## src/rtl/matmul_feeder_if.sv

```systemverilog
// rtl/matmul_feeder_if.sv - host request/response and systolic-array lane signals of the feeder
interface matmul_feeder_if;
    logic         start;
    logic [511:0] matA_flat;
    logic [511:0] matB_flat;
    logic         busy;
    logic         done;
    logic         timeout;
    logic [127:0] result_flat;
    logic         mm_input_start;
    logic [127:0] mm_inA_flat;
    logic [127:0] mm_inB_flat;
    logic [3:0]   mm_counter;
    logic [127:0] mm_outD_flat;
    logic         mm_output_rdy;

    modport master (
        output start, matA_flat, matB_flat, mm_outD_flat, mm_output_rdy,
        input  busy, done, timeout, result_flat,
        input  mm_input_start, mm_inA_flat, mm_inB_flat, mm_counter
    );

    modport slave (
        input  start, matA_flat, matB_flat, mm_outD_flat, mm_output_rdy,
        output busy, done, timeout, result_flat,
        output mm_input_start, mm_inA_flat, mm_inB_flat, mm_counter
    );
endinterface

```

## src/rtl/matmul_feeder.sv

```systemverilog
// rtl/matmul_feeder.sv - skews latched 4x4 operands into a systolic array and captures its result
module matmul_feeder #(
    parameter int CAPTURE_CNT = 10
) (
    input  logic                  clk,
    input  logic                  rst_n,
    matmul_feeder_if.slave        bus
);
    typedef enum logic [2:0] {IDLE, CLEAR, FEED, DRAIN, DONE} state_t;

    state_t       state_q, state_d;
    logic [511:0] a_q, a_d;
    logic [511:0] b_q, b_d;
    logic [3:0]   cnt_q, cnt_d;
    logic [127:0] lane_a_q, lane_a_d;
    logic [127:0] lane_b_q, lane_b_d;
    logic         init_q, init_d;
    logic         busy_q, busy_d;
    logic         done_q, done_d;
    logic         timeout_q, timeout_d;
    logic [127:0] result_q, result_d;

    always_comb begin
        state_d   = state_q;
        a_d       = a_q;
        b_d       = b_q;
        timeout_d = timeout_q;
        result_d  = result_q;
        unique case (state_q)
            IDLE: begin
                if (bus.start) begin
                    a_d       = bus.matA_flat;
                    b_d       = bus.matB_flat;
                    timeout_d = 1'b0;
                    state_d   = CLEAR;
                end
            end
            CLEAR: state_d = FEED;
            FEED: begin
                if (cnt_q == 4'd6) state_d = DRAIN;
            end
            DRAIN: begin
                if (bus.mm_output_rdy && int'(cnt_q) >= CAPTURE_CNT) begin
                    result_d = bus.mm_outD_flat;
                    state_d  = DONE;
                end else if (cnt_q == 4'd15) begin
                    timeout_d = 1'b1;
                    state_d   = DONE;
                end
            end
            DONE: state_d = IDLE;
            default: state_d = IDLE;
        endcase
    end

    // Outputs are derived from the next state so every output leaves a flop.
    always_comb begin
        cnt_d    = 4'd0;
        init_d   = (state_d == CLEAR);
        busy_d   = (state_d != IDLE);
        done_d   = (state_d == DONE);
        lane_a_d = '0;
        lane_b_d = '0;
        if (state_d == FEED) begin
            cnt_d = (state_q == CLEAR) ? 4'd0 : cnt_q + 4'd1;
        end else if (state_d == DRAIN) begin
            if (state_q == FEED)        cnt_d = 4'd7;
            else if (cnt_q == 4'd15)    cnt_d = 4'd15;
            else                        cnt_d = cnt_q + 4'd1;
        end
        for (int k = 0; k < 4; k++) begin
            if (state_d == FEED && int'(cnt_d) >= k && int'(cnt_d) - k <= 3) begin
                lane_a_d[127-32*k -: 32] = a_q[511-32*(4*k + int'(cnt_d) - k) -: 32];
                lane_b_d[127-32*k -: 32] = b_q[511-32*(4*(int'(cnt_d) - k) + k) -: 32];
            end
        end
    end

    always_ff @(posedge clk or negedge rst_n) begin
        if (!rst_n) begin
            state_q   <= IDLE;
            a_q       <= '0;
            b_q       <= '0;
            cnt_q     <= '0;
            lane_a_q  <= '0;
            lane_b_q  <= '0;
            init_q    <= 1'b0;
            busy_q    <= 1'b0;
            done_q    <= 1'b0;
            timeout_q <= 1'b0;
            result_q  <= '0;
        end else begin
            state_q   <= state_d;
            a_q       <= a_d;
            b_q       <= b_d;
            cnt_q     <= cnt_d;
            lane_a_q  <= lane_a_d;
            lane_b_q  <= lane_b_d;
            init_q    <= init_d;
            busy_q    <= busy_d;
            done_q    <= done_d;
            timeout_q <= timeout_d;
            result_q  <= result_d;
        end
    end

    assign bus.busy           = busy_q;
    assign bus.done           = done_q;
    assign bus.timeout        = timeout_q;
    assign bus.result_flat    = result_q;
    assign bus.mm_input_start = init_q;
    assign bus.mm_inA_flat    = lane_a_q;
    assign bus.mm_inB_flat    = lane_b_q;
    assign bus.mm_counter     = cnt_q;
endmodule

```

## src/flat_wrapper.sv

```systemverilog
// flat-port wrapper written by rule: the top's interface ports become plain ports
module matmul_feeder_flat 
#(
    parameter int CAPTURE_CNT = 10
)
  (clk, rst_n, bus_start, bus_matA_flat, bus_matB_flat, bus_mm_outD_flat, bus_mm_output_rdy, bus_busy, bus_done, bus_timeout, bus_result_flat, bus_mm_input_start, bus_mm_inA_flat, bus_mm_inB_flat, bus_mm_counter);
  matmul_feeder_if bus_i ();
  input  logic clk;
  input  logic rst_n;
  input wire logic [$bits(bus_i.start)-1:0] bus_start;
  input wire logic [$bits(bus_i.matA_flat)-1:0] bus_matA_flat;
  input wire logic [$bits(bus_i.matB_flat)-1:0] bus_matB_flat;
  input wire logic [$bits(bus_i.mm_outD_flat)-1:0] bus_mm_outD_flat;
  input wire logic [$bits(bus_i.mm_output_rdy)-1:0] bus_mm_output_rdy;
  output wire logic [$bits(bus_i.busy)-1:0] bus_busy;
  output wire logic [$bits(bus_i.done)-1:0] bus_done;
  output wire logic [$bits(bus_i.timeout)-1:0] bus_timeout;
  output wire logic [$bits(bus_i.result_flat)-1:0] bus_result_flat;
  output wire logic [$bits(bus_i.mm_input_start)-1:0] bus_mm_input_start;
  output wire logic [$bits(bus_i.mm_inA_flat)-1:0] bus_mm_inA_flat;
  output wire logic [$bits(bus_i.mm_inB_flat)-1:0] bus_mm_inB_flat;
  output wire logic [$bits(bus_i.mm_counter)-1:0] bus_mm_counter;
  assign bus_i.start = bus_start;
  assign bus_i.matA_flat = bus_matA_flat;
  assign bus_i.matB_flat = bus_matB_flat;
  assign bus_i.mm_outD_flat = bus_mm_outD_flat;
  assign bus_i.mm_output_rdy = bus_mm_output_rdy;
  assign bus_busy = bus_i.busy;
  assign bus_done = bus_i.done;
  assign bus_timeout = bus_i.timeout;
  assign bus_result_flat = bus_i.result_flat;
  assign bus_mm_input_start = bus_i.mm_input_start;
  assign bus_mm_inA_flat = bus_i.mm_inA_flat;
  assign bus_mm_inB_flat = bus_i.mm_inB_flat;
  assign bus_mm_counter = bus_i.mm_counter;
  matmul_feeder #(.CAPTURE_CNT(CAPTURE_CNT)) u_core (.clk(clk), .rst_n(rst_n), .bus(bus_i));
endmodule
```

## config.mk

```make
export PLATFORM = asap7
export DESIGN_NAME = matmul_feeder_flat
export DESIGN_NICKNAME = d
export VERILOG_FILES = /design/src/rtl/matmul_feeder_if.sv /design/src/rtl/matmul_feeder.sv /design/src/flat_wrapper.sv
export SDC_FILE = /design/constraint.sdc
export NUM_CORES = 2
export LEC_CHECK = 0
export BUFFER_PORTS_ARGS = -buffer_cell BUFx2_ASAP7_75t_R
export CORE_AREA = 2 2 50.5 50.7
export CORNER = TC
export DETAILED_ROUTE_END_ITERATION = 8
export DIE_AREA = 0 0 52.5 52.7
export PLACE_DENSITY = 0.61
export SLEW_MARGIN = 30
export SYNTH_ARGS = -nofsm -noshare
export SYNTH_HDL_FRONTEND = slang
export SYNTH_SLANG_ARGS = --single-unit
```

## constraint.sdc

```tcl
# times in ps, capacitances in fF
create_clock -name clk -period 480 [get_ports clk]
set_input_delay 24 -clock clk [delete_from_list [all_inputs] [get_ports clk]]
set_output_delay 24 -clock clk [all_outputs]
set_load 1 [all_outputs]
```

==> flow_metrics.tcl <==
set metrics [dict create \
    period_share_pct 99.7 \
    violations "negative hold slack" \
    crit_type "reg -> reg" \
    status "finished with violations" \
    top_layer_used "M7" \
    path_cells "INVx1 -> AND3x1 -> AO31x2 -> NAND2x2 -> BUFx24 -> BUFx24 -> OA211x2 -> OA211x2" \
    setup_viol 0 \
    ys.flop_type "DFFASRHQNx1" \
    m3_length_um 17700 \
    slew_viol_final 0 \
    ys_types 34 \
    clkLatencyLatePin_ps 107 \
    die_h_um 52.7 \
    ant_nets 0 \
    cp-end-kind "flop" \
    root_buffer "BUFx16f" \
    synthArstFlopShare_pct 100 \
    cts_sinks 1418 \
    core-area_sq_um 2340 \
    crit_family "compound AO/OA/AOI/OAI gates" \
    drc 0 \
    grt_pass1_wl_um 47700 \
    drive_gt1_share_pct 50.4 \
    yosysTopAreaCellShare_pct 56.0 \
    fin_area_sq_um 1490 \
    cp_max_fo 86 \
    totalWireLength_um 37900 \
    yosys_warnings 1 \
    ys_seq_elements 1418 \
    wl_m4_um 6830 \
    initial_core_util_pct 41.0 \
    grt_max_degree 211 \
    routed_via_density 6.87 \
    row_count 179 \
    required_ps 570 \
    worstSetupStartpointType "flop" \
    power_density_nw_per_um2 14400 \
    wire_per_inst_um 2.74 \
    vias 94900 \
    fin_setup_tns_ps 0 \
    cts_buffers 80 \
    crit_slowest_cell "OA211x2" \
    avgSynthCellArea_sq_um 0.150 \
    overflow 0 \
    m2_length_um 11000 \
    hold_viol 282 \
    yosys.area.top_type "DFFASRHQNx1" \
    stdcell_count 13800 \
    grt_usage_pct 14.1 \
    numPortBuffers 1547 \
    synth_seq_area_share_pct 56.0 \
    worst_pin_slew_ps 240 \
    cts_tree "done" \
    timing.fmax_mhz 2090 \
    yosysMostFrequentCell "DFFASRHQNx1" \
    clkTransAtPathRegs_ps 19 \
    holdWs_ps -6.19 \
    drtIter0Drc 2916 \
    grt_pass1_vias 71600 \
    syn-cell-area_sq_um 960 \
    die_w_um 52.5 \
    hp-class "in -> reg" \
    io_pins 1548 \
    placed_cell_area_sq_um 1130 \
    clk_path_buf_depth 3 \
    ys_top_cells_by_count "DFFASRHQNx1 (1418), AO21x1 (1219), NOR2x1 (1060), INVx1 (713), OA211x2 (512)" \
    area_growth_pct 54.9 \
    power.leakage_uw 1.07 \
    crit_buf_inv 3 \
    synthCells 6388 \
    cap_viol_max_count 0 \
    ir_drop_mv 9.69 \
    dr.pass1.iters 5 \
    dp.cells 9427 \
    dieArea_sq_um 2770 \
    relSlewSlack_pct 25.0 \
    clock_skew_ps 13.0 \
    insertedDiodeCount 0 \
    cp_slowest_stage_delay_ps 86 \
    finalWeightedCongestion 0.599 \
    arrival_ps 568 \
    netlist_top_cells_area "DFFASRHQNx1 (56%), AO21x1 (11%), NOR2x1 (9.7%), OA211x2 (6.2%), BUFx2 (3.7%)" \
    htree_levels 3 \
    hpwl_um 24900 \
    nets 14500 \
    power.total_uw 21500 \
    min_period_ps 479 \
]
## stage by stage
step	utilization (%)	worst slack, ps	hold WS [ps]
after detailed placement	48.2	45.2	42.6
after floorplan	-	116	2.84
after global placement	48.1	33.8	43.2
final	63.5	1.36	-6.19
after CTS	56.0	34.9	-74.9
after global routing	63.5	-15.2	-15.2
## sequential cells by signal, summed over array words and instances, names as in the netlist
signal / count
u_core.a_q: 512
u_core.b_q: 512
u_core.bus.busy: 1
u_core.bus.done: 1
u_core.bus.mm_counter: 4
u_core.bus.mm_inA_flat: 128
u_core.bus.mm_inB_flat: 128
u_core.bus.mm_input_start: 1
u_core.bus.result_flat: 128
u_core.bus.timeout: 1
u_core.state_q: 2
## kinds of logic after synthesis
group           after synthesis  synth area share, %
other cells                   1              0.00456
compound gates             1904                 19.7
xor+xnor                      4               0.0668
simple gates               1827                 16.9
flops                      1418                 56.0
buf+inv                    1234                 7.36
## worst register-to-register path, delay by kind of cell (launching register included)
kind,cells,stage delay [ps]
flops,1,78
compound gates,3,217
buf+inv,3,114
simple gates,2,60
## worst paths after layout
path | from | endpoint | slack (ps) | cells past startpoint
min in group asynchronous | rst_n | u_core.bus.mm_inB_flat[100] | 25 | 4
min reg2reg | u_core.bus.result_flat[78] | u_core.bus.result_flat[78] | 70 | 2
max in group asynchronous | rst_n | u_core.a_q[330] | 329 | 5
max | u_core.state_q[1] | u_core.bus.mm_inB_flat[41] | 1 | 8
min | bus_matA_flat[24] | u_core.a_q[24] | -6 | 5
max reg2reg | u_core.state_q[1] | u_core.bus.mm_inB_flat[41] | 1 | 8
## layout make-up
| cell class | count | area, sq um |
|---|---|---|
| fill | 10700 | 854 |
| sequential | 1418 | 538 |
| timing repair buffer | 5930 | 448 |
| multi-input combinational | 3735 | 352 |
| tie | 1418 | 62.0 |
| clock buffer | 100 | 37.3 |
| inverter | 718 | 31.6 |
| tap | 448 | 13.1 |
| clock inverter | 43 | 4.91 |
## layer usage
metal	vias to the layer above	GRT usage, %
M7	-	0
M6	2	0
M5	24	5.12
M4	1368	7.94
M3	9473	26.7
M2	50700	30.4
M1	33400	-
## cells in the final DEF (no fill, tap or decap), drive strengths merged, types with 2 or more instances in the layout
| master | count |
|---|---|
| BUF | 6030 |
| DFFASRHQN | 1418 |
| TIEHI | 1418 |
| AO21 | 1220 |
| NOR2 | 1088 |
| INV | 757 |
| OA211 | 512 |
| NAND2 | 329 |
| AND3 | 296 |
| AO221 | 96 |
| AND2 | 66 |
| OA21 | 36 |
| OR3 | 36 |
| AOI21 | 34 |
| CKINVDC | 4 |
| OR4 | 3 |
| AOI211 | 3 |
| OR2 | 2 |
| AND4 | 2 |
| XOR2 | 2 |
| OR5 | 2 |
| XNOR2 | 2 |
| NOR3 | 2 |
## where the power goes
group          switching, uW  internal, uW  total, uW
combinational           5530          6330      11900
clock                   1340          1790       3130
sequential              1120          5350       6470
## timing repair
| action | 4_1_cts | 5_1_grt |
|---|---|---|
| endpoints found under the hold margin | 1262 | 1156 |
| setup buffers | 0 | 3 |
| endpoints found under the setup margin | 0 | 124 |
| hold buffers | 1917 | 2302 |
| gates resized for setup | 0 | 4 |
Power figures use the tool's default switching activity.
